This run uses the IHP SG13G2 PDK with a modified .lib file. The gates' delay, capacitance and power values were changed, so the results differ from those of the original IHP SG13G2. The other PDK files (.lef, .gds, wire RC) are unchanged.

## src/rtl/cycle_measure_ctrl_if.sv

```systemverilog
// Host/CSR and counter-side signal bundle for the cycle measurement sequencer.
// The slave modport is the controller; the master modport is the host plus counter side.
interface cycle_measure_ctrl_if #(
  parameter int unsigned ACC_W = 40
);
  logic             start_req;
  logic [7:0]       run_count;
  logic             abort;
  logic             busy;
  logic             seq_start;
  logic             launch;
  logic             has_tripped;
  logic [31:0]      count1;
  logic [31:0]      count2;
  logic             res_valid;
  logic             res_ready;
  logic [ACC_W-1:0] sum1;
  logic [ACC_W-1:0] sum2;
  logic [32:0]      last_diff;
  logic [7:0]       runs_done;
  logic             timeout_err;

  modport master (
    output start_req, run_count, abort, has_tripped, count1, count2, res_ready,
    input  busy, seq_start, launch, res_valid, sum1, sum2, last_diff, runs_done, timeout_err
  );

  modport slave (
    input  start_req, run_count, abort, has_tripped, count1, count2, res_ready,
    output busy, seq_start, launch, res_valid, sum1, sum2, last_diff, runs_done, timeout_err
  );
endinterface

```

## src/rtl/cycle_measure_ctrl.sv

```systemverilog
// Batch sequencer for the dual-channel cycle counter: arm, launch, wait for trip or timeout,
// accumulate both channel counts and report the batch over a valid/ready result bus.
module cycle_measure_ctrl #(
  parameter int unsigned ARM_CYCLES     = 4,
  parameter int unsigned TIMEOUT_CYCLES = 1000000,
  parameter int unsigned ACC_W          = 40
) (
  input logic                 CLK,
  input logic                 RST,
  cycle_measure_ctrl_if.slave bus
);

  localparam int unsigned ARM_W = (ARM_CYCLES > 1) ? $clog2(ARM_CYCLES) : 1;
  localparam int unsigned TMR_W = $clog2(TIMEOUT_CYCLES);
  localparam int unsigned SUM_W = ACC_W + 1;

  localparam logic [ARM_W-1:0] ARM_LAST = ARM_W'(ARM_CYCLES - 1);
  localparam logic [TMR_W-1:0] TMR_LAST = TMR_W'(TIMEOUT_CYCLES - 1);
  localparam logic [ACC_W-1:0] ACC_MAX  = {ACC_W{1'b1}};

  typedef enum logic [2:0] {
    S_IDLE,
    S_ARM,
    S_LAUNCH,
    S_WAIT,
    S_ACCUM,
    S_REPORT
  } state_e;

  state_e           state_q,       state_d;
  logic [ARM_W-1:0] arm_cnt_q,     arm_cnt_d;
  logic [TMR_W-1:0] tmr_q,         tmr_d;
  logic [7:0]       runs_tgt_q,    runs_tgt_d;
  logic [7:0]       runs_done_q,   runs_done_d;
  logic [ACC_W-1:0] sum1_q,        sum1_d;
  logic [ACC_W-1:0] sum2_q,        sum2_d;
  logic [32:0]      last_diff_q,   last_diff_d;
  logic             timeout_err_q, timeout_err_d;
  logic             seq_start_q,   seq_start_d;
  logic             launch_q,      launch_d;
  logic             res_valid_q,   res_valid_d;

  logic [SUM_W-1:0] sum1_ext;
  logic [SUM_W-1:0] sum2_ext;

  // Next-state, datapath and registered-output decode
  always_comb begin
    state_d       = state_q;
    arm_cnt_d     = arm_cnt_q;
    tmr_d         = tmr_q;
    runs_tgt_d    = runs_tgt_q;
    runs_done_d   = runs_done_q;
    sum1_d        = sum1_q;
    sum2_d        = sum2_q;
    last_diff_d   = last_diff_q;
    timeout_err_d = timeout_err_q;

    sum1_ext = {1'b0, sum1_q} + SUM_W'(bus.count1);
    sum2_ext = {1'b0, sum2_q} + SUM_W'(bus.count2);

    case (state_q)
      S_IDLE: begin
        if (bus.start_req) begin
          runs_done_d   = 8'd0;
          sum1_d        = '0;
          sum2_d        = '0;
          last_diff_d   = 33'd0;
          timeout_err_d = 1'b0;
          if (bus.run_count != 8'd0) begin
            runs_tgt_d = bus.run_count;
            arm_cnt_d  = '0;
            state_d    = S_ARM;
          end else begin
            state_d = S_REPORT;
          end
        end
      end
      S_ARM: begin
        if (bus.abort) begin
          state_d = S_IDLE;
        end else if (arm_cnt_q == ARM_LAST) begin
          state_d = S_LAUNCH;
        end else begin
          arm_cnt_d = arm_cnt_q + ARM_W'(1);
        end
      end
      S_LAUNCH: begin
        if (bus.abort) begin
          state_d = S_IDLE;
        end else begin
          tmr_d   = '0;
          state_d = S_WAIT;
        end
      end
      S_WAIT: begin
        // A trip seen on the final timer cycle still counts as a completed run
        if (bus.abort) begin
          state_d = S_IDLE;
        end else if (bus.has_tripped) begin
          state_d = S_ACCUM;
        end else if (tmr_q == TMR_LAST) begin
          timeout_err_d = 1'b1;
          state_d       = S_REPORT;
        end else begin
          tmr_d = tmr_q + TMR_W'(1);
        end
      end
      S_ACCUM: begin
        if (bus.abort) begin
          state_d = S_IDLE;
        end else begin
          sum1_d      = sum1_ext[ACC_W] ? ACC_MAX : sum1_ext[ACC_W-1:0];
          sum2_d      = sum2_ext[ACC_W] ? ACC_MAX : sum2_ext[ACC_W-1:0];
          last_diff_d = {1'b0, bus.count2} - {1'b0, bus.count1};
          runs_done_d = runs_done_q + 8'd1;
          if (runs_done_d == runs_tgt_q) begin
            state_d = S_REPORT;
          end else begin
            arm_cnt_d = '0;
            state_d   = S_ARM;
          end
        end
      end
      S_REPORT: begin
        if (bus.res_ready) begin
          state_d = S_IDLE;
        end
      end
      default: begin
        state_d = S_IDLE;
      end
    endcase

    // Counter is released only while launching or waiting; everything else holds it clear
    seq_start_d = !((state_d == S_LAUNCH) || (state_d == S_WAIT));
    launch_d    = (state_d == S_LAUNCH);
    res_valid_d = (state_d == S_REPORT);
  end

  always_ff @(posedge CLK or negedge RST) begin
    if (!RST) begin
      state_q       <= S_IDLE;
      arm_cnt_q     <= '0;
      tmr_q         <= '0;
      runs_tgt_q    <= 8'd0;
      runs_done_q   <= 8'd0;
      sum1_q        <= '0;
      sum2_q        <= '0;
      last_diff_q   <= 33'd0;
      timeout_err_q <= 1'b0;
      seq_start_q   <= 1'b1;
      launch_q      <= 1'b0;
      res_valid_q   <= 1'b0;
    end else begin
      state_q       <= state_d;
      arm_cnt_q     <= arm_cnt_d;
      tmr_q         <= tmr_d;
      runs_tgt_q    <= runs_tgt_d;
      runs_done_q   <= runs_done_d;
      sum1_q        <= sum1_d;
      sum2_q        <= sum2_d;
      last_diff_q   <= last_diff_d;
      timeout_err_q <= timeout_err_d;
      seq_start_q   <= seq_start_d;
      launch_q      <= launch_d;
      res_valid_q   <= res_valid_d;
    end
  end

  assign bus.busy        = (state_q != S_IDLE);
  assign bus.seq_start   = seq_start_q;
  assign bus.launch      = launch_q;
  assign bus.res_valid   = res_valid_q;
  assign bus.sum1        = sum1_q;
  assign bus.sum2        = sum2_q;
  assign bus.last_diff   = last_diff_q;
  assign bus.runs_done   = runs_done_q;
  assign bus.timeout_err = timeout_err_q;

endmodule
```

## src/flat_wrapper.sv

```systemverilog
// flat-port wrapper written by rule: the top's interface ports become plain ports
module cycle_measure_ctrl_flat 
#(
  parameter int unsigned ARM_CYCLES     = 4,
  parameter int unsigned TIMEOUT_CYCLES = 1000000,
  parameter int unsigned ACC_W          = 40
)
  (CLK, RST, bus_start_req, bus_run_count, bus_abort, bus_has_tripped, bus_count1, bus_count2, bus_res_ready, bus_busy, bus_seq_start, bus_launch, bus_res_valid, bus_sum1, bus_sum2, bus_last_diff, bus_runs_done, bus_timeout_err);
  cycle_measure_ctrl_if #(.ACC_W(ACC_W)) bus_i ();
  input logic CLK;
  input logic RST;
  input wire logic [$bits(bus_i.start_req)-1:0] bus_start_req;
  input wire logic [$bits(bus_i.run_count)-1:0] bus_run_count;
  input wire logic [$bits(bus_i.abort)-1:0] bus_abort;
  input wire logic [$bits(bus_i.has_tripped)-1:0] bus_has_tripped;
  input wire logic [$bits(bus_i.count1)-1:0] bus_count1;
  input wire logic [$bits(bus_i.count2)-1:0] bus_count2;
  input wire logic [$bits(bus_i.res_ready)-1:0] bus_res_ready;
  output wire logic [$bits(bus_i.busy)-1:0] bus_busy;
  output wire logic [$bits(bus_i.seq_start)-1:0] bus_seq_start;
  output wire logic [$bits(bus_i.launch)-1:0] bus_launch;
  output wire logic [$bits(bus_i.res_valid)-1:0] bus_res_valid;
  output wire logic [$bits(bus_i.sum1)-1:0] bus_sum1;
  output wire logic [$bits(bus_i.sum2)-1:0] bus_sum2;
  output wire logic [$bits(bus_i.last_diff)-1:0] bus_last_diff;
  output wire logic [$bits(bus_i.runs_done)-1:0] bus_runs_done;
  output wire logic [$bits(bus_i.timeout_err)-1:0] bus_timeout_err;
  assign bus_i.start_req = bus_start_req;
  assign bus_i.run_count = bus_run_count;
  assign bus_i.abort = bus_abort;
  assign bus_i.has_tripped = bus_has_tripped;
  assign bus_i.count1 = bus_count1;
  assign bus_i.count2 = bus_count2;
  assign bus_i.res_ready = bus_res_ready;
  assign bus_busy = bus_i.busy;
  assign bus_seq_start = bus_i.seq_start;
  assign bus_launch = bus_i.launch;
  assign bus_res_valid = bus_i.res_valid;
  assign bus_sum1 = bus_i.sum1;
  assign bus_sum2 = bus_i.sum2;
  assign bus_last_diff = bus_i.last_diff;
  assign bus_runs_done = bus_i.runs_done;
  assign bus_timeout_err = bus_i.timeout_err;
  cycle_measure_ctrl #(.ARM_CYCLES(ARM_CYCLES), .TIMEOUT_CYCLES(TIMEOUT_CYCLES), .ACC_W(ACC_W)) u_core (.CLK(CLK), .RST(RST), .bus(bus_i));
endmodule
```

## config.mk

```make
export PLATFORM = ihp-sg13g2
export DESIGN_NAME = cycle_measure_ctrl_flat
export DESIGN_NICKNAME = d
export VERILOG_FILES = /design/src/rtl/cycle_measure_ctrl_if.sv /design/src/rtl/cycle_measure_ctrl.sv /design/src/flat_wrapper.sv
export SDC_FILE = /design/constraint.sdc
export NUM_CORES = 1
export LEC_CHECK = 0
export BUFFER_PORTS_ARGS = -buffer_cell sg13g2_buf_2
export CAP_MARGIN = 20
export CORE_AREA = 18 18 262 265
export DETAILED_ROUTE_END_ITERATION = 8
export DIE_AREA = 0 0 280 283
export LIB_FILES = /design/modified/sg13g2_stdcell_typ_1p20V_25C.lib
export SKIP_LAST_GASP = 1
export SYNTH_ARGS = -nofsm -noshare
export SYNTH_HDL_FRONTEND = slang
export SYNTH_SLANG_ARGS = --single-unit
export TNS_END_PERCENT = 1
```

## constraint.sdc

```tcl
create_clock -name CLK -period 2.64 [get_ports CLK]
set_clock_uncertainty 0.05 [all_clocks]
set_input_delay 0.264 -clock CLK [delete_from_list [all_inputs] [get_ports CLK]]
set_output_delay 0.264 -clock CLK [all_outputs]
set_load 0.02 [all_outputs]
```

## ihp-sg13g2_excerpts/config.mk

```make
# Excerpt of ihp-sg13g2/config.mk
# The design's config.mk overrides what is set with ?=.
export DONT_USE_CELLS += \
sg13g2_lgcp_1 \
sg13g2_sighold \
sg13g2_slgcp_1 \
sg13g2_dfrbp_2
export MIN_ROUTING_LAYER    ?= Metal2
export MAX_ROUTING_LAYER    ?= Metal5
```

## ihp-sg13g2_excerpts/tech.lef

```lef
# Excerpt of ihp-sg13g2/lef/sg13g2_tech.lef
LAYER Metal1
  TYPE ROUTING ;
  DIRECTION HORIZONTAL ;
  PITCH 0.42 ;
  WIDTH 0.16 ;
END Metal1
LAYER Metal2
  TYPE ROUTING ;
  DIRECTION VERTICAL ;
  PITCH 0.48 ;
  WIDTH 0.20 ;
END Metal2
LAYER Metal3
  TYPE ROUTING ;
  DIRECTION HORIZONTAL ;
  PITCH 0.42 ;
  WIDTH 0.20 ;
END Metal3
LAYER Metal4
  TYPE ROUTING ;
  DIRECTION VERTICAL ;
  PITCH 0.48 ;
  WIDTH 0.20 ;
END Metal4
LAYER Metal5
  TYPE ROUTING ;
  DIRECTION HORIZONTAL ;
  PITCH 0.42 ;
  WIDTH 0.20 ;
END Metal5
# Excerpt of ihp-sg13g2/lef/sg13g2_stdcell.lef
SITE CoreSite
  CLASS CORE ;
  SIZE 0.48 BY 3.78 ;
END CoreSite
```

## ihp-sg13g2_excerpts/setRC.tcl

```tcl
# Excerpt of ihp-sg13g2/setRC.tcl
# Resistance in kohm and capacitance in pF, per um of wire. Final timing uses extracted values instead.
set_layer_rc -layer Metal2 -resistance 2.53519E-03 -capacitance 1.69121E-04
set_layer_rc -layer Metal3 -resistance 1.54329E-03 -capacitance 1.82832E-04
set_layer_rc -layer Metal4 -resistance 6.31424E-04 -capacitance 1.66454E-04
set_layer_rc -layer Metal5 -resistance 6.84051E-04 -capacitance 8.57431E-05
set_wire_rc -signal -resistance 2.07259E-03 -capacitance 1.73072E-04
set_wire_rc -clock -resistance 2.48603E-03 -capacitance 1.44812E-04
```

## ihp-sg13g2_excerpts/modified/cells.lib

```liberty
/* modified .lib (not the original values) */
/* Excerpt of the modified library that the flow read. It holds, for a selection of cell families,
   the type with the most instances after synthesis (run 1). Some cells of the worst setup path
   after synthesis (run 1) are included. Delay tables are given for some arcs of that path, cut to
   the rows and columns near its slews and loads. Where several tables fit an arc's edges, the
   slowest sets its delay; tables that set no delay on this path are left out. The other tables are
   samples, cut to their first index points. Other cells, attributes and tables are omitted. */
/* /design/modified/sg13g2_stdcell_typ_1p20V_25C.lib (modified) */
library (sg13g2_stdcell_typ_1p20V_25C) {
  delay_model : table_lookup;
  capacitive_load_unit (1,pf);
  leakage_power_unit : "1pW";
  time_unit : "1ns";
  voltage_unit : "1V";
  input_threshold_pct_fall : 50;
  input_threshold_pct_rise : 50;
  nom_voltage : 1.2;
  output_threshold_pct_fall : 50;
  output_threshold_pct_rise : 50;
  slew_lower_threshold_pct_fall : 20;
  slew_lower_threshold_pct_rise : 20;
  slew_upper_threshold_pct_fall : 80;
  slew_upper_threshold_pct_rise : 80;
  power_lut_template (POWER_7x7ds1) {
    variable_1 : input_transition_time;
    variable_2 : total_output_net_capacitance;
  }
  lu_table_template (TIMING_DELAY_7x7ds1) {
    variable_1 : input_net_transition;
    variable_2 : total_output_net_capacitance;
  }
  power_lut_template (passive_POWER_7x1ds1) {
    variable_1 : input_transition_time;
  }
  cell (sg13g2_a221oi_1) {
    area : 14.5152;
    cell_leakage_power : 97.8707;
    pin (Y) {
      direction : "output";
      function : "!((A1*A2)+(B1*B2)+C1)";
      timing () {
        related_pin : "A2";
        timing_sense : negative_unate;
        timing_type : combinational;
        when : "(A1 * B1 * !B2 * !C1)";
        cell_rise (TIMING_DELAY_7x7ds1) {
          index_1 ("0.0186, 0.0966");
          index_2 ("0.001, 0.0234, 0.039");
          values ( \
            "0.12218, 0.327827, 0.469174", \
            "0.153355, 0.360297, 0.501857" \
          );
        }
      }
    }
    pin (A1) {
      direction : "input";
      capacitance : 0.00261056;
    }
    pin (A2) {
      direction : "input";
      capacitance : 0.00264217;
    }
    pin (B1) {
      direction : "input";
      capacitance : 0.00257359;
    }
    pin (B2) {
      direction : "input";
      capacitance : 0.00265812;
    }
    pin (C1) {
      direction : "input";
      capacitance : 0.00251319;
    }
  }
  cell (sg13g2_and2_1) {
    area : 9.072;
    cell_leakage_power : 61.9245;
    pin (X) {
      direction : "output";
      function : "(A*B)";
    }
    pin (A) {
      direction : "input";
      capacitance : 0.00231373;
    }
    pin (B) {
      direction : "input";
      capacitance : 0.00230787;
    }
  }
  cell (sg13g2_and3_1) {
    area : 12.7008;
    pin (X) {
      direction : "output";
      function : "(A*B*C)";
      timing () {
        related_pin : "B";
        timing_sense : positive_unate;
        timing_type : combinational;
        cell_fall (TIMING_DELAY_7x7ds1) {
          index_1 ("0.0186, 0.0966, 0.174");
          index_2 ("0.001, 0.0234");
          values ( \
            "0.0472735, 0.088776", \
            "0.0737986, 0.116055", \
            "0.0912694, 0.134754" \
          );
        }
      }
    }
    pin (A) {
      direction : "input";
      capacitance : 0.00230751;
    }
    pin (B) {
      direction : "input";
      capacitance : 0.00228811;
    }
    pin (C) {
      direction : "input";
      capacitance : 0.00229546;
    }
  }
  cell (sg13g2_buf_1) {
    area : 7.2576;
    cell_leakage_power : 62.8807;
    pin (X) {
      direction : "output";
      function : "A";
    }
    pin (A) {
      direction : "input";
      capacitance : 0.00228602;
    }
  }
  cell (sg13g2_buf_2) {
    area : 9.072;
    pin (X) {
      direction : "output";
      function : "A";
      timing () {
        related_pin : "A";
        timing_sense : positive_unate;
        timing_type : combinational;
        cell_rise (TIMING_DELAY_7x7ds1) {
          index_1 ("0.0186, 0.0966, 0.174, 0.3294");
          index_2 ("0.001, 0.0468");
          values ( \
            "0.0504615, 0.113582", \
            "0.0841576, 0.148251", \
            "0.10596, 0.171386", \
            "0.137513, 0.206745" \
          );
        }
      }
    }
    pin (A) {
      direction : "input";
      capacitance : 0.00264545;
    }
  }
  cell (sg13g2_dfrbpq_1) {
    area : 48.9888;
    cell_leakage_power : 331.835;
    pin (Q) {
      direction : "output";
      function : "IQ";
      timing () {
        related_pin : "CLK";
        timing_sense : non_unate;
        timing_type : rising_edge;
        cell_rise (TIMING_DELAY_7x7ds1) {
          index_1 ("0.0186, 0.0966, 0.174");
          index_2 ("0.001, 0.0234, 0.039");
          values ( \
            "0.114108, 0.161736, 0.193357", \
            "0.141535, 0.189582, 0.221288", \
            "0.160273, 0.208232, 0.23993" \
          );
        }
      }
    }
    pin (CLK) {
      direction : "input";
      capacitance : 0.00329592;
      internal_power () {
        rise_power (passive_POWER_7x1ds1) {
          index_1 ("0.0186, 0.0966");
          values ( \
            "0.0138085, 0.0133256" \
          );
        }
      }
    }
    pin (D) {
      direction : "input";
      capacitance : 0.00168935;
    }
    pin (RESET_B) {
      direction : "input";
      capacitance : 0.00605313;
    }
    ff (IQ,IQN) {
      clear : "RESET_B'";
      clocked_on : "CLK";
      next_state : "D";
    }
  }
  cell (sg13g2_inv_1) {
    area : 5.4432;
    cell_leakage_power : 37.1719;
    pin (Y) {
      direction : "output";
      function : "!(A)";
      timing () {
        related_pin : "A";
        timing_sense : negative_unate;
        timing_type : combinational;
        cell_rise (TIMING_DELAY_7x7ds1) {
          index_1 ("0.0186, 0.0966, 0.174");
          index_2 ("0.001, 0.0234, 0.039");
          values ( \
            "0.0189195, 0.0781051, 0.117886", \
            "0.0366467, 0.117189, 0.158555", \
            "0.0455026, 0.148148, 0.194338" \
          );
        }
      }
    }
    pin (A) {
      direction : "input";
      capacitance : 0.00278143;
    }
  }
  cell (sg13g2_mux2_1) {
    area : 18.144;
    cell_leakage_power : 100.999;
    pin (X) {
      direction : "output";
      function : "(!S*A0)+(S*A1)";
      timing () {
        related_pin : "A0";
        timing_sense : positive_unate;
        timing_type : combinational;
        cell_rise (TIMING_DELAY_7x7ds1) {
          index_1 ("0.0186, 0.0966, 0.174");
          index_2 ("0.001, 0.0234, 0.039");
          values ( \
            "0.0800954, 0.151691, 0.196694", \
            "0.1161, 0.188033, 0.233133", \
            "0.1406, 0.213439, 0.258684" \
          );
        }
      }
    }
    pin (A0) {
      direction : "input";
      capacitance : 0.00272494;
    }
    pin (A1) {
      direction : "input";
      capacitance : 0.00282692;
    }
    pin (S) {
      direction : "input";
      capacitance : 0.0049493;
    }
  }
  cell (sg13g2_nand2_1) {
    area : 7.2576;
    cell_leakage_power : 34.1232;
    pin (Y) {
      direction : "output";
      function : "!(A*B)";
      timing () {
        related_pin : "A";
        timing_sense : negative_unate;
        timing_type : combinational;
        cell_rise (TIMING_DELAY_7x7ds1) {
          index_1 ("0.0186, 0.0966");
          index_2 ("0.001, 0.0234");
          values ( \
            "0.0249898, 0.0955463", \
            "0.0480762, 0.142464" \
          );
        }
      }
    }
    pin (A) {
      direction : "input";
      capacitance : 0.00236646;
    }
    pin (B) {
      direction : "input";
      capacitance : 0.00244206;
    }
  }
  cell (sg13g2_nor2_1) {
    area : 7.2576;
    cell_leakage_power : 32.3402;
    pin (Y) {
      direction : "output";
      function : "!(A+B)";
      timing () {
        related_pin : "A";
        timing_sense : negative_unate;
        timing_type : combinational;
        cell_rise (TIMING_DELAY_7x7ds1) {
          index_1 ("0.0186, 0.0966, 0.174");
          index_2 ("0.001, 0.0234");
          values ( \
            "0.0339778, 0.140063", \
            "0.0531446, 0.165272", \
            "0.0635591, 0.187269" \
          );
        }
      }
    }
    pin (A) {
      direction : "input";
      capacitance : 0.00258458;
    }
    pin (B) {
      direction : "input";
      capacitance : 0.0024812;
    }
  }
  cell (sg13g2_o21ai_1) {
    area : 9.072;
    cell_leakage_power : 69.652;
    pin (Y) {
      direction : "output";
      function : "!((A1+A2)*B1)";
      timing () {
        related_pin : "A1";
        timing_sense : negative_unate;
        timing_type : combinational;
        cell_fall (TIMING_DELAY_7x7ds1) {
          index_1 ("0.0186, 0.0966, 0.174");
          index_2 ("0.001, 0.0234");
          values ( \
            "0.0523673, 0.159764", \
            "0.0827298, 0.199507", \
            "0.101571, 0.233117" \
          );
        }
      }
      internal_power () {
        related_pin : "B1";
        rise_power (POWER_7x7ds1) {
          index_1 ("0.0186, 0.0966, 0.174");
          index_2 ("0.001, 0.0234, 0.039");
          values ( \
            "0.00296896, 0.00386929, 0.00385593", \
            "0.00270009, 0.00345551, 0.00352383", \
            "0.00296003, 0.00320192, 0.00344096" \
          );
        }
      }
    }
    pin (A1) {
      direction : "input";
      capacitance : 0.00279839;
    }
    pin (A2) {
      direction : "input";
      capacitance : 0.0027727;
    }
    pin (B1) {
      direction : "input";
      capacitance : 0.00266399;
    }
  }
  cell (sg13g2_or2_1) {
    area : 9.072;
    cell_leakage_power : 70.0859;
    pin (X) {
      direction : "output";
      function : "(A+B)";
    }
    pin (A) {
      direction : "input";
      capacitance : 0.00254281;
    }
    pin (B) {
      direction : "input";
      capacitance : 0.00236603;
    }
  }
  cell (sg13g2_or4_1) {
    area : 14.5152;
    pin (X) {
      direction : "output";
      function : "(A+B+C+D)";
      timing () {
        related_pin : "B";
        timing_sense : positive_unate;
        timing_type : combinational;
        cell_fall (TIMING_DELAY_7x7ds1) {
          index_1 ("0.0186, 0.0966, 0.174");
          index_2 ("0.001, 0.0234, 0.039");
          values ( \
            "0.1505, 0.222654, 0.256881", \
            "0.172516, 0.244801, 0.279178", \
            "0.188955, 0.261746, 0.296318" \
          );
        }
      }
    }
    pin (A) {
      direction : "input";
      capacitance : 0.00266549;
    }
    pin (B) {
      direction : "input";
      capacitance : 0.00257206;
    }
    pin (C) {
      direction : "input";
      capacitance : 0.00253832;
    }
    pin (D) {
      direction : "input";
      capacitance : 0.00245376;
    }
  }
  cell (sg13g2_xnor2_1) {
    area : 14.5152;
    cell_leakage_power : 89.5928;
    pin (Y) {
      direction : "output";
      function : "!(A^B)";
      timing () {
        related_pin : "A";
        timing_sense : positive_unate;
        timing_type : combinational;
        when : "B";
        cell_fall (TIMING_DELAY_7x7ds1) {
          index_1 ("0.0186, 0.0966");
          index_2 ("0.001, 0.0234");
          values ( \
            "0.0932628, 0.220015", \
            "0.139822, 0.266839" \
          );
        }
      }
      internal_power () {
        related_pin : "B";
        rise_power (POWER_7x7ds1) {
          index_1 ("0.0186, 0.0966, 0.174");
          index_2 ("0.001, 0.0234, 0.039");
          values ( \
            "0.0109774, 0.0109318, 0.0106828", \
            "0.0105121, 0.0107297, 0.0106768", \
            "0.0105198, 0.0107489, 0.010673" \
          );
        }
      }
    }
    pin (A) {
      direction : "input";
      capacitance : 0.0069148;
    }
    pin (B) {
      direction : "input";
      capacitance : 0.00625862;
    }
  }
}
```

(results with the modified .lib)
The excerpt's cells in the synthesized netlist (run 1)
{"cell": "o21ai_1", "n": 191, "total_area_um2": 1732.8}
{"cell": "buf_1", "n": 166, "total_area_um2": 1204.8}
{"cell": "dfrbpq_1", "n": 158, "total_area_um2": 7740.2}
{"cell": "nor2_1", "n": 153, "total_area_um2": 1110.4}
{"cell": "nand2_1", "n": 141, "total_area_um2": 1023.3}
{"cell": "inv_1", "n": 129, "total_area_um2": 702.2}
{"cell": "xnor2_1", "n": 100, "total_area_um2": 1451.5}
{"cell": "a221oi_1", "n": 89, "total_area_um2": 1291.9}
{"cell": "and2_1", "n": 73, "total_area_um2": 662.3}
{"cell": "buf_2", "n": 26, "total_area_um2": 235.9}
{"cell": "or2_1", "n": 19, "total_area_um2": 172.4}
{"cell": "mux2_1", "n": 16, "total_area_um2": 290.3}
{"cell": "and3_1", "n": 14, "total_area_um2": 177.8}
{"cell": "or4_1", "n": 5, "total_area_um2": 72.6}
{"cell": "other types (26)", "n": 492, "total_area_um2": 5748.2}
{"cell": "all cells", "n": 1772, "total_area_um2": 23616.5}

Worst setup path after synthesis (run 1), arc by arc
No wires, ideal clock.
{"block": "synth_path_start", "path_kind": "input to register", "input_arrival_ns": 0.2640}
{"cell": "buf_1", "pins": "A -> X", "edges": "fall -> fall", "input_transition_ns": 0.0000, "fanout": 6, "output_load_pF": 0.0283, "arc_delay_ns": 0.0996}
{"cell": "xnor2_1", "pins": "A -> Y", "edges": "fall -> fall", "input_transition_ns": 0.0848, "fanout": 1, "output_load_pF": 0.0025, "arc_delay_ns": 0.1415}
{"cell": "or4_1", "pins": "B -> X", "edges": "fall -> fall", "input_transition_ns": 0.0579, "fanout": 2, "output_load_pF": 0.0052, "arc_delay_ns": 0.1751}
{"cell": "a221oi_1", "pins": "C1 -> Y", "edges": "fall -> rise", "input_transition_ns": 0.0407, "fanout": 1, "output_load_pF": 0.0025, "arc_delay_ns": 0.0829}
{"cell": "nand3_1", "pins": "C -> Y", "edges": "rise -> fall", "input_transition_ns": 0.1058, "fanout": 2, "output_load_pF": 0.0046, "arc_delay_ns": 0.1182}
{"cell": "and3_1", "pins": "B -> X", "edges": "fall -> fall", "input_transition_ns": 0.0745, "fanout": 1, "output_load_pF": 0.0036, "arc_delay_ns": 0.0711}
{"cell": "buf_4", "pins": "A -> X", "edges": "fall -> fall", "input_transition_ns": 0.0183, "fanout": 5, "output_load_pF": 0.0131, "arc_delay_ns": 0.0636}
{"cell": "a221oi_1", "pins": "B2 -> Y", "edges": "fall -> rise", "input_transition_ns": 0.0227, "fanout": 1, "output_load_pF": 0.0027, "arc_delay_ns": 0.1276}
{"cell": "buf_2", "pins": "A -> X", "edges": "rise -> rise", "input_transition_ns": 0.1068, "fanout": 5, "output_load_pF": 0.0170, "arc_delay_ns": 0.1095}
{"cell": "a221oi_1", "pins": "B1 -> Y", "edges": "rise -> fall", "input_transition_ns": 0.0441, "fanout": 1, "output_load_pF": 0.0026, "arc_delay_ns": 0.0649}
{"cell": "buf_2", "pins": "A -> X", "edges": "fall -> fall", "input_transition_ns": 0.0698, "fanout": 5, "output_load_pF": 0.0159, "arc_delay_ns": 0.0946}
{"cell": "a21o_1", "pins": "B1 -> X", "edges": "fall -> fall", "input_transition_ns": 0.0348, "fanout": 1, "output_load_pF": 0.0026, "arc_delay_ns": 0.1046}
{"cell": "buf_2", "pins": "A -> X", "edges": "fall -> fall", "input_transition_ns": 0.0275, "fanout": 4, "output_load_pF": 0.0095, "arc_delay_ns": 0.0690}
{"cell": "nand2_1", "pins": "A -> Y", "edges": "fall -> rise", "input_transition_ns": 0.0255, "fanout": 2, "output_load_pF": 0.0064, "arc_delay_ns": 0.0447}
{"cell": "buf_4", "pins": "A -> X", "edges": "rise -> rise", "input_transition_ns": 0.0467, "fanout": 10, "output_load_pF": 0.0299, "arc_delay_ns": 0.0987}
{"cell": "buf_4", "pins": "A -> X", "edges": "rise -> rise", "input_transition_ns": 0.0427, "fanout": 10, "output_load_pF": 0.0288, "arc_delay_ns": 0.0959}
{"cell": "o21ai_1", "pins": "A1 -> Y", "edges": "rise -> fall", "input_transition_ns": 0.0416, "fanout": 1, "output_load_pF": 0.0026, "arc_delay_ns": 0.0692}
{"cell": "a221oi_1", "pins": "A2 -> Y", "edges": "fall -> rise", "input_transition_ns": 0.0500, "fanout": 1, "output_load_pF": 0.0017, "arc_delay_ns": 0.1410}
{"block": "synth_path_end", "t_arrival_ns": 2.0357, "required_ns": 2.4873, "setup_slack_ns": 0.4517}

(results with the modified .lib)
==> impl_metrics.py, run 1 <==
metrics = {
    "run_status": {
        "status": "complete, but fails checks",
        "violations": "max-fanout violations",
    },
    "global_routing": {
        "metal3_usage_pct": 15.1,
        "grt_max_degree": 17,
        "grt-ovfl-total": 0,
        "grt.busiest_layer": "Metal2",
        "grt.metal2_usage_pct": 22.2,
        "antenna_found_initial": 0,
        "grt_pass1_wl_um": 86400,
        "grtUsagemetal4_pct": 0.375,
        "first_global_vias": 12400,
        "track_usage_pct": 9.25,
    },
    "clock_tree": {
        "cts_sinks": 158,
        "postCtsSetupRepairBufs": 0,
        "cts.clk_slew.worst_paths_ns": 0.03,
        "cts.htree.levels": 5,
        "clockRootBuffer": "buf_8",
        "cts_tree": "done",
        "cts_made_buffers": 49,
        "clk_path_buf_depth": 3,
        "insertion_delay_ns": 0.34,
    },
    "placement": {
        "dpl-instance-area_um2": 24200,
        "place.gp.congestion": 0.530,
        "port_buffers": 203,
        "hpwl_um": 45500,
    },
    "synthesis": {
        "ys.flop_type": "dfrbpq_1",
        "synthCells": 1772,
        "syn_avg_cell_area_um2": 13.3,
        "netlist_top_cells_count": "191 x o21ai_1, 166 x buf_1, 158 x dfrbpq_1",
        "synth_cell_types": 40,
        "yosys.cell_count.top_type": "o21ai_1",
        "synth-seq-area-share_pct": 32.8,
        "synth-seq-cells": 158,
        "syn_area_um2": 23600,
        "yosys.area.top_type": "dfrbpq_1",
        "synth_top_area_share_pct": 32.8,
        "syn-num-nets": 1850,
        "yosys_warnings": 1,
        "yosys-top-cells-area": "dfrbpq_1 33%, o21ai_1 7.3%, xnor2_1 6.1%",
    },
    "routing": {
        "first_pass_iters": 5,
        "drt-total-wl_um": 56800,
        "routedWlPerCell_um": 29.4,
        "via_count": 12600,
        "drc": 0,
        "drt_iter0_drc": 793,
        "viasPerCell": 6.51,
        "ant_nets": 0,
    },
    "worst_setup_path": {
        "critPathKind": "reg2reg",
        "path_common_cell": "nand4_1",
        "cpMaxStageDelayCell": "nand4_1",
        "critical_path_arrival_ns": 2.57,
        "critPathLaunchType": "register",
        "cp_data_required_time_ns": 2.82,
        "endpoint_kind": "register",
        "rrSetupSlack_ns": 0.26,
        "cp_cell_sequence": "a22oi_1 -> o21ai_1 -> nand4_1 -> a21oi_2 -> a21o_1 -> nand4_1 -> a221oi_1 -> or4_1 -> a21oi_2 -> nor3_1 -> buf_8 -> buf_2 -> nand2b_1 -> nand4_1 -> nor4_1",
        "worstPathMaxFanout": 8,
        "cp_slowest_stage_delay_ns": 0.22,
    },
    "sta": {
        "finalMaxSlewViolations": 0,
        "final_hold_viol_count": 0,
        "tns_ns": 0,
        "drv_fanout": 1,
        "slew_headroom_pct": 83.8,
        "period_share_pct": 90.3,
        "fmax_ghz": 0.420,
        "worstMarginPinSlew_ns": 0.406,
        "fin_crit_ns": 2.38,
        "setup_viol": 0,
        "rsz0062_at_grt": "false",
        "hold-worst-slack_ns": 0.0640,
    },
    "floorplanning": {
        "io_pins": 204,
        "dieArea_um2": 79200,
        "die_h_um": 283,
        "start_util_pct": 39.5,
        "die_x_um": 280,
        "nWellTaps": 0,
        "fp-row-count": 65,
        "core_um2": 59800,
    },
    "power": {
        "power_mw": 8.41,
        "ir_drop_uv": 9830,
        "p_leak_nw": 1320,
        "power_density_nw_per_um2": 327,
    },
    "layout": {
        "area_growth_pct": 9.03,
        "layout-drive-gt1-share_pct": 15.1,
        "stdcell_area_um2": 25800,
        "final_nets": 2008,
        "fillCellCount": 3729,
        "final_util_pct": 43.1,
        "n_antenna_cell": 0,
    },
    "hold_path": {
        "hp-class": "in2reg",
    },
    "run": {
        "maxCapViolCount": 0,
    },
}
[placed cells by master (no fill, tap or decap), types with 82 or more instances in the layout]
cell type,netlist,layout
inv_1,129,129
o21ai_1,191,191
buf_2,26,213
buf_1,166,118
a21oi_1,83,82
dfrbpq_1,158,158
nor2_1,153,153
nand2_1,141,141
a221oi_1,89,89
xnor2_1,100,100
[final cells by class]
cell class / instances / area, µm² / share of cell area (%)
clock buffer: 51 / 1530 / 5.95
inverter: 132 / 755 / 2.93
multi-input combinational: 1245 / 12700 / 49.2
sequential: 158 / 7740 / 30.1
timing repair buffer: 344 / 3050 / 11.9
[sequential cells by signal, indices dropped and copies added (netlist names), 2 cells and up]
signal,flops
u_core.bus.sum1,40
u_core.bus.sum2,40
u_core.bus.last_diff,33
u_core.tmr_q,20
u_core.bus.runs_done,8
u_core.runs_tgt_q,8
u_core.state_q,3
u_core.arm_cnt_q,2
[timing repair]
action | in CTS | in global routing
hold endpoints to repair | 1 | 0
gates resized for setup | 0 | 1
hold buffers | 1 | 0
setup endpoints to repair | 0 | 14
[where the power goes]
part	internal, mW	switching, mW
clock network	1.88	0.936
logic	0.541	0.661
registers	4.31	0.0812
[path summary, 6_finish.rpt]
| path | startpoint | end | cells after the start |
|---|---|---|---|
| worst min register to register | u_core.bus.last_diff[26] | u_core.bus.last_diff[26] | 2 |
| worst max register to register | u_core.bus.sum2[1] | u_core.bus.sum2[29] | 15 |
| worst min-delay path | bus_run_count[5] | u_core.runs_tgt_q[5] | 2 |
| worst max-delay path | u_core.bus.sum2[1] | u_core.bus.sum2[29] | 15 |
| min in group asynchronous | RST | u_core.bus.runs_done[7] | 2 |
| max in group asynchronous | RST | u_core.tmr_q[2] | 5 |
[critical path: cells and delay by family (launching register included)]
family,cells,cell delay (ns)
AND/OR/NAND/NOR,7,1.01
AO/OA/AOI/OAI,6,0.85
buffers and inverters,2,0.21
flip-flops,1,0.16
[metal layers]
metal,vias to the layer above,wire (µm),part of all wire [%]
Metal4,4,2450,4.3
Metal2,5799,28600,50
Metal5,-,28,0.049
Metal3,339,25700,45
Metal1,6414,-,-
[metrics by stage]
stage | setup WS [ns] | cells
after floorplan | 0.452 | 1772
after global placement | 0.0466 | 1878
after detailed placement | 0.0266 | 1878
after CTS | 0.201 | 1930
after global routing | 0.0280 | 1930
final | 0.257 | 1930
[cells by family (layout without fill, tap and decap cells)]
kind of cell              Yosys count  in the layout  share of synthesized area (%)
and+or+nand+nor                   645            645                           23.6
AOI/OAI and AO/OA                 435            435                           19.6
buffers and inverters             369            527                           13.6
DFF                               158            158                           32.8
xor gates and xnor gates          149            149                           9.16
muxes                              16             16                           1.23
Note: power is estimated with default switching activity, not from simulation.
==> run 2, diff against run 1 <==
BUFFER_PORTS_ARGS = -buffer_cell sg13g2_buf_4   (was -buffer_cell sg13g2_buf_2)
(results with the modified .lib)
==> run 2 against run 1 <==
  * The flow still finishes with violations (max-fanout violations)
  * Flip-flop and latch count stayed put
  * Register-to-register slack better by 0.02 ns
  * Global-route usage is 0.073 points higher
  * Setup slack better by 0.018 ns
  * First-iteration DRC count is 13% higher
  * Power is 0.39% higher
  * Count of clock-buffer cells in the layout stayed put
  * Sequential share of layout area is 1.2 points lower
  * Clock power hardly changed
  * Final area is 4.1% higher
  * Critical path depth is 2 lower
  * Combinational power is 4% higher
  * Critical path type unchanged
  * Critical endpoint is now u_core.bus.sum1[21]
  * Largest cell class unchanged
==> impl_metrics.py, run 2 (synthesis results as in run 1) <==
metrics = {
    "hold_path": {
        "hp-class": "in2async",
    },
    "layout": {
        "n_antenna_cell": 0,
        "mostFrequentLayoutCells": "209 x buf_4, 191 x o21ai_1, 158 x dfrbpq_1, 153 x nor2_1, 141 x nand2_1",
        "area_growth_pct": 13.5,
        "stdcell_area_um2": 26800,
        "layout-drive-gt1-share_pct": 14.9,
        "layout_commonest_cell": "buf_4",
        "seqCellArea_um2": 7740,
        "fillCellCount": 3660,
        "final_nets": 2007,
        "multi_input_area_um2": 12700,
    },
    "routing": {
        "via_count": 12600,
        "viasPerCell": 6.51,
        "routedWlPerCell_um": 29.4,
        "ant_nets": 0,
        "drt-total-wl_um": 56800,
        "first_pass_iters": 5,
        "drc": 0,
        "drt_iter0_drc": 894,
    },
    "sta": {
        "fmax_ghz": 0.423,
        "fin_crit_ns": 2.37,
        "tns_ns": 0,
        "setup_viol": 0,
        "final_hold_viol_count": 0,
        "fin_ws_ns": 0.275,
        "finalMaxSlewViolations": 0,
        "rsz0062_at_grt": "true",
        "period_share_pct": 89.6,
        "drv_fanout": 1,
        "worstMarginPinSlew_ns": 0.444,
        "slew_headroom_pct": 82.3,
    },
    "run_status": {
        "violations": "max-fanout violations",
        "status": "complete, but fails checks",
    },
    "global_routing": {
        "first_global_vias": 12500,
        "track_usage_pct": 9.32,
        "grt-ovfl-total": 0,
        "grt_max_degree": 17,
        "antenna_found_initial": 0,
        "grt_pass1_wl_um": 86900,
    },
    "power": {
        "ir_drop_uv": 8700,
        "power_mw": 8.44,
        "p_leak_nw": 1300,
        "power_density_nw_per_um2": 315,
    },
    "clock_tree": {
        "cts_sinks": 158,
        "postCtsSetupRepairBufs": 0,
        "cts_tree": "done",
        "cts_made_buffers": 49,
        "cts.clk_slew.worst_paths_ns": 0.02,
        "clockRootBuffer": "buf_8",
        "insertion_delay_ns": 0.34,
        "cts.htree.levels": 5,
        "clk_path_buf_depth": 3,
    },
    "floorplanning": {
        "nWellTaps": 0,
        "core_um2": 59800,
        "fp-row-count": 65,
        "start_util_pct": 39.5,
        "io_pins": 204,
        "die_x_um": 280,
        "die_h_um": 283,
        "dieArea_um2": 79200,
    },
    "placement": {
        "port_buffers": 203,
        "dpl-instance-area_um2": 25200,
        "place.gp.congestion": 0.524,
        "pre_cts_slack_ns": 0.0673,
        "hpwl_um": 45800,
    },
    "worst_setup_path": {
        "worstPathMaxFanout": 5,
        "cp_data_required_time_ns": 2.81,
        "critPathLaunchType": "register",
        "critical_path_arrival_ns": 2.54,
        "cp_cell_sequence": "nand3_1 -> a221oi_1 -> nand3b_1 -> nand3_1 -> and2_1 -> a221oi_1 -> nor3_1 -> o21ai_1 -> a21o_1 -> o21ai_1 -> xnor2_1 -> o21ai_1 -> a221oi_1",
        "endpoint_kind": "register",
        "critPathKind": "reg2reg",
        "cp_slowest_stage_delay_ns": 0.28,
        "cpMaxStageDelayCell": "a221oi_1",
    },
    "run": {
        "maxCapViolCount": 0,
    },
}
## run 2: layer usage
metal,global-route usage (%),up-vias,routed length [µm]
Metal5,0,-,1
Metal4,0.241,2,1910
Metal3,15.8,277,26600
Metal2,21.7,5876,28300
Metal1,-,6403,-
## run 2: critical path: cells and delay by family (launching register included)
family           cells  cell delay (ns)
XOR/XNOR             1             0.15
AO/OA/AOI/OAI        7             1.24
AND/OR/NAND/NOR      5             0.65
flip-flops           1             0.16
## run 2: final timing paths
check / end / slack [ns] / start / cells after the start
min in group CLK: u_core.runs_tgt_q[2] / 0.07 / bus_run_count[2] / 2
worst max register to register: u_core.bus.sum1[21] / 0.27 / u_core.bus.sum1[0] / 13
worst max-delay path: u_core.bus.sum1[21] / 0.27 / u_core.bus.sum1[0] / 13
worst min-delay path: u_core.bus.sum2[37] / 0.06 / RST / 1
worst min register to register: u_core.arm_cnt_q[1] / 0.17 / u_core.arm_cnt_q[1] / 2
max in group asynchronous: u_core.bus.sum1[28] / 1.63 / RST / 4
## run 2: stage by stage
stage	util, %	hold slack (ns)	cells
4_1_cts	44.8	0.0276	1929
3_5_place_dp	42.2	0.168	1877
6_report	44.8	0.0582	1929
5_1_grt	44.8	0.0261	1929
2_1_floorplan	-	0.155	1772
3_3_place_gp	42.2	0.163	1877
## run 2: power breakdown
group          internal, mW  switching, mW
registers              4.31         0.0856
clock network          1.88          0.922
logic                 0.588          0.657
## run 2: cell type report
class	count	share of cell area (%)
multi-input cells	1245	47.3
inverters	132	2.82
flip-flops and latches	158	28.9
clock buffers	51	5.72
repair buffers	343	15.3
## run 2: timing repair
item / CTS / global route
endpoints found under the setup margin: 0 / 15
hold endpoints to repair: 1 / 0
hold buffers: 1 / 0
gates resized for setup: 0 / 1
==> run 3, diff against run 2 <==
PLACE_DENSITY = 0.57   (was not set)
(results with the modified .lib)
==> run 3 against run 2 <==
  * Critical endpoint is now u_core.bus.sum1[29]
  * Final area rose by 0.16%
  * Sequential share of layout area about the same
  * Sequential power about the same
  * Power grew 0.10%
  * The flow still finishes with violations (max-fanout violations)
==> impl_metrics.py, run 3 (synthesis results as in run 1) <==
metrics = {
    "run_status": {
        "status": "complete, but fails checks",
        "violations": "max-fanout violations",
    },
    "worst_setup_path": {
        "cp_data_required_time_ns": 2.83,
        "worstPathMaxFanout": 7,
        "endpoint_kind": "register",
        "critPathLaunchType": "register",
        "ff2ff_path_depth": 16,
        "critPathKind": "reg2reg",
        "critical_path_arrival_ns": 2.59,
    },
    "placement": {
        "pre_cts_slack_ns": 0.0217,
        "hpwl_um": 45900,
        "port_buffers": 203,
        "placed_cells": 1870,
        "place.gp.congestion": 0.534,
        "dpl-instance-area_um2": 25200,
    },
    "run": {
        "maxCapViolCount": 0,
    },
    "clock_tree": {
        "cts_made_buffers": 49,
        "cts.htree.levels": 5,
        "insertion_delay_ns": 0.35,
        "cts_sinks": 158,
        "clockRootBuffer": "buf_8",
        "cts.clk_slew.worst_paths_ns": 0.03,
        "cts_tree": "done",
        "clk_path_buf_depth": 3,
    },
    "routing": {
        "drt_iter0_drc": 734,
        "first_pass_iters": 4,
        "viasPerCell": 6.39,
        "routedWlPerCell_um": 29.5,
        "ant_nets": 0,
        "via_count": 12300,
        "drc": 0,
        "drt-total-wl_um": 56700,
    },
    "power": {
        "power.internal_mw": 6.78,
        "p_switching_mw": 1.67,
        "ir_drop_uv": 9970,
        "power.share.sequential_pct": 52.0,
        "power.share.switching_pct": 19.8,
        "power_mw": 8.45,
        "power_density_nw_per_um2": 315,
        "clockPowerShare_pct": 33.2,
        "combPwrFrac_pct": 14.8,
        "p_leak_nw": 1290,
    },
    "sta": {
        "slew_headroom_pct": 85.2,
        "fin_crit_ns": 2.39,
        "fin_ws_ns": 0.246,
        "tns_ns": 0,
        "worstMarginPinSlew_ns": 0.372,
        "finalMaxSlewViolations": 0,
        "final_hold_viol_count": 0,
        "rsz0062_at_grt": "true",
        "drv_fanout": 1,
        "fmax_ghz": 0.418,
        "setup_viol": 0,
        "period_share_pct": 90.7,
    },
    "floorplanning": {
        "nWellTaps": 0,
        "die_h_um": 283,
        "dieArea_um2": 79200,
        "io_pins": 204,
        "fp-row-count": 65,
        "core_um2": 59800,
        "start_util_pct": 39.5,
        "die_x_um": 280,
    },
    "layout": {
        "final_nets": 2004,
        "n_antenna_cell": 0,
        "stdcell_area_um2": 26800,
        "mostFrequentLayoutCells": "208 x buf_4, 191 x o21ai_1, 158 x dfrbpq_1, 153 x nor2_1, 141 x nand2_1",
        "layout_commonest_cell": "buf_4",
        "fin_cells": 1926,
        "area_growth_pct": 13.6,
        "seqCellArea_um2": 7740,
        "multi_input_area_um2": 12700,
        "fillCellCount": 3731,
        "layout-drive-gt1-share_pct": 15.1,
    },
    "hold_path": {
        "hold_path_depth": 2,
        "hp-class": "in2reg",
    },
    "global_routing": {
        "track_usage_pct": 9.26,
        "grt-ovfl-total": 0,
        "grt_max_degree": 17,
        "grt_pass1_wl_um": 85800,
        "first_global_vias": 12300,
        "antenna_found_initial": 0,
    },
}
[run 3: per-layer routing]
| metal | wire length [µm] | track usage, % | vias up |
|---|---|---|---|
| Metal5 | 15 | 0 | - |
| Metal4 | 1350 | 0 | 2 |
| Metal2 | 28600 | 21.7 | 5668 |
| Metal1 | - | - | 6389 |
| Metal3 | 26700 | 15.8 | 242 |
[run 3: final cells by class]
type,count,share of cell area [%]
Clock buffer,51,5.71
Sequential cell,158,28.8
Inverter,132,2.81
Multi-Input combinational cell,1245,47.3
Timing Repair Buffer,340,15.4
[run 3: timing repair]
| action | 4_1_cts | 5_1_grt |
|---|---|---|
| hold endpoints to repair | 1 | 2 |
| setup endpoints to repair | 0 | 46 |
| setup buffers | 0 | 2 |
| gates resized for setup | 0 | 3 |
| hold buffers | 1 | 2 |
[run 3: power groups by stage]
stage / clock (mW) / sequential, mW / combinational (mW)
floorplan: 0 / 4.41 / 0.896
global placement: 0 / 4.43 / 1.23
detailed placement: 0 / 4.43 / 1.25
CTS: 2.83 / 4.40 / 1.25
global route: 2.97 / 4.41 / 1.37
finish: 2.80 / 4.40 / 1.25
[run 3: final timing paths]
check                                     from                        to  slack (ns)
setup reg to reg            u_core.bus.sum1[0]       u_core.bus.sum1[29]        0.25
hold / removal                bus_run_count[4]      u_core.runs_tgt_q[4]        0.07
setup / recovery            u_core.bus.sum1[0]       u_core.bus.sum1[29]        0.25
max in group asynchronous                  RST  u_core.bus.last_diff[20]        1.77
min in group asynchronous                  RST          u_core.tmr_q[10]        0.23
hold reg to reg            u_core.arm_cnt_q[1]       u_core.arm_cnt_q[1]        0.18
[run 3: per-stage QoR]
step                hold WS [ns]  utilization (%)
finish                    0.0712             44.9
global placement           0.170             42.2
CTS                       0.0129             44.8
detailed placement         0.174             42.2
floorplan                  0.155                -
global route              0.0293             44.9
[run 3: worst max-delay path, cell delays in order (launching register included)]
cell and delay (ns):
dfrbpq_1 0.16, nand3_1 0.13, a221oi_1 0.22, nand3b_1 0.17, nand3_1 0.18, and3_1 0.14
a221oi_1 0.15, buf_1 0.16, a221oi_1 0.10, buf_4 0.10, a21o_1 0.12, nand2_1 0.08
buf_8 0.11, buf_2 0.09, nor3_1 0.04, a221oi_1 0.15, and4_1 0.13
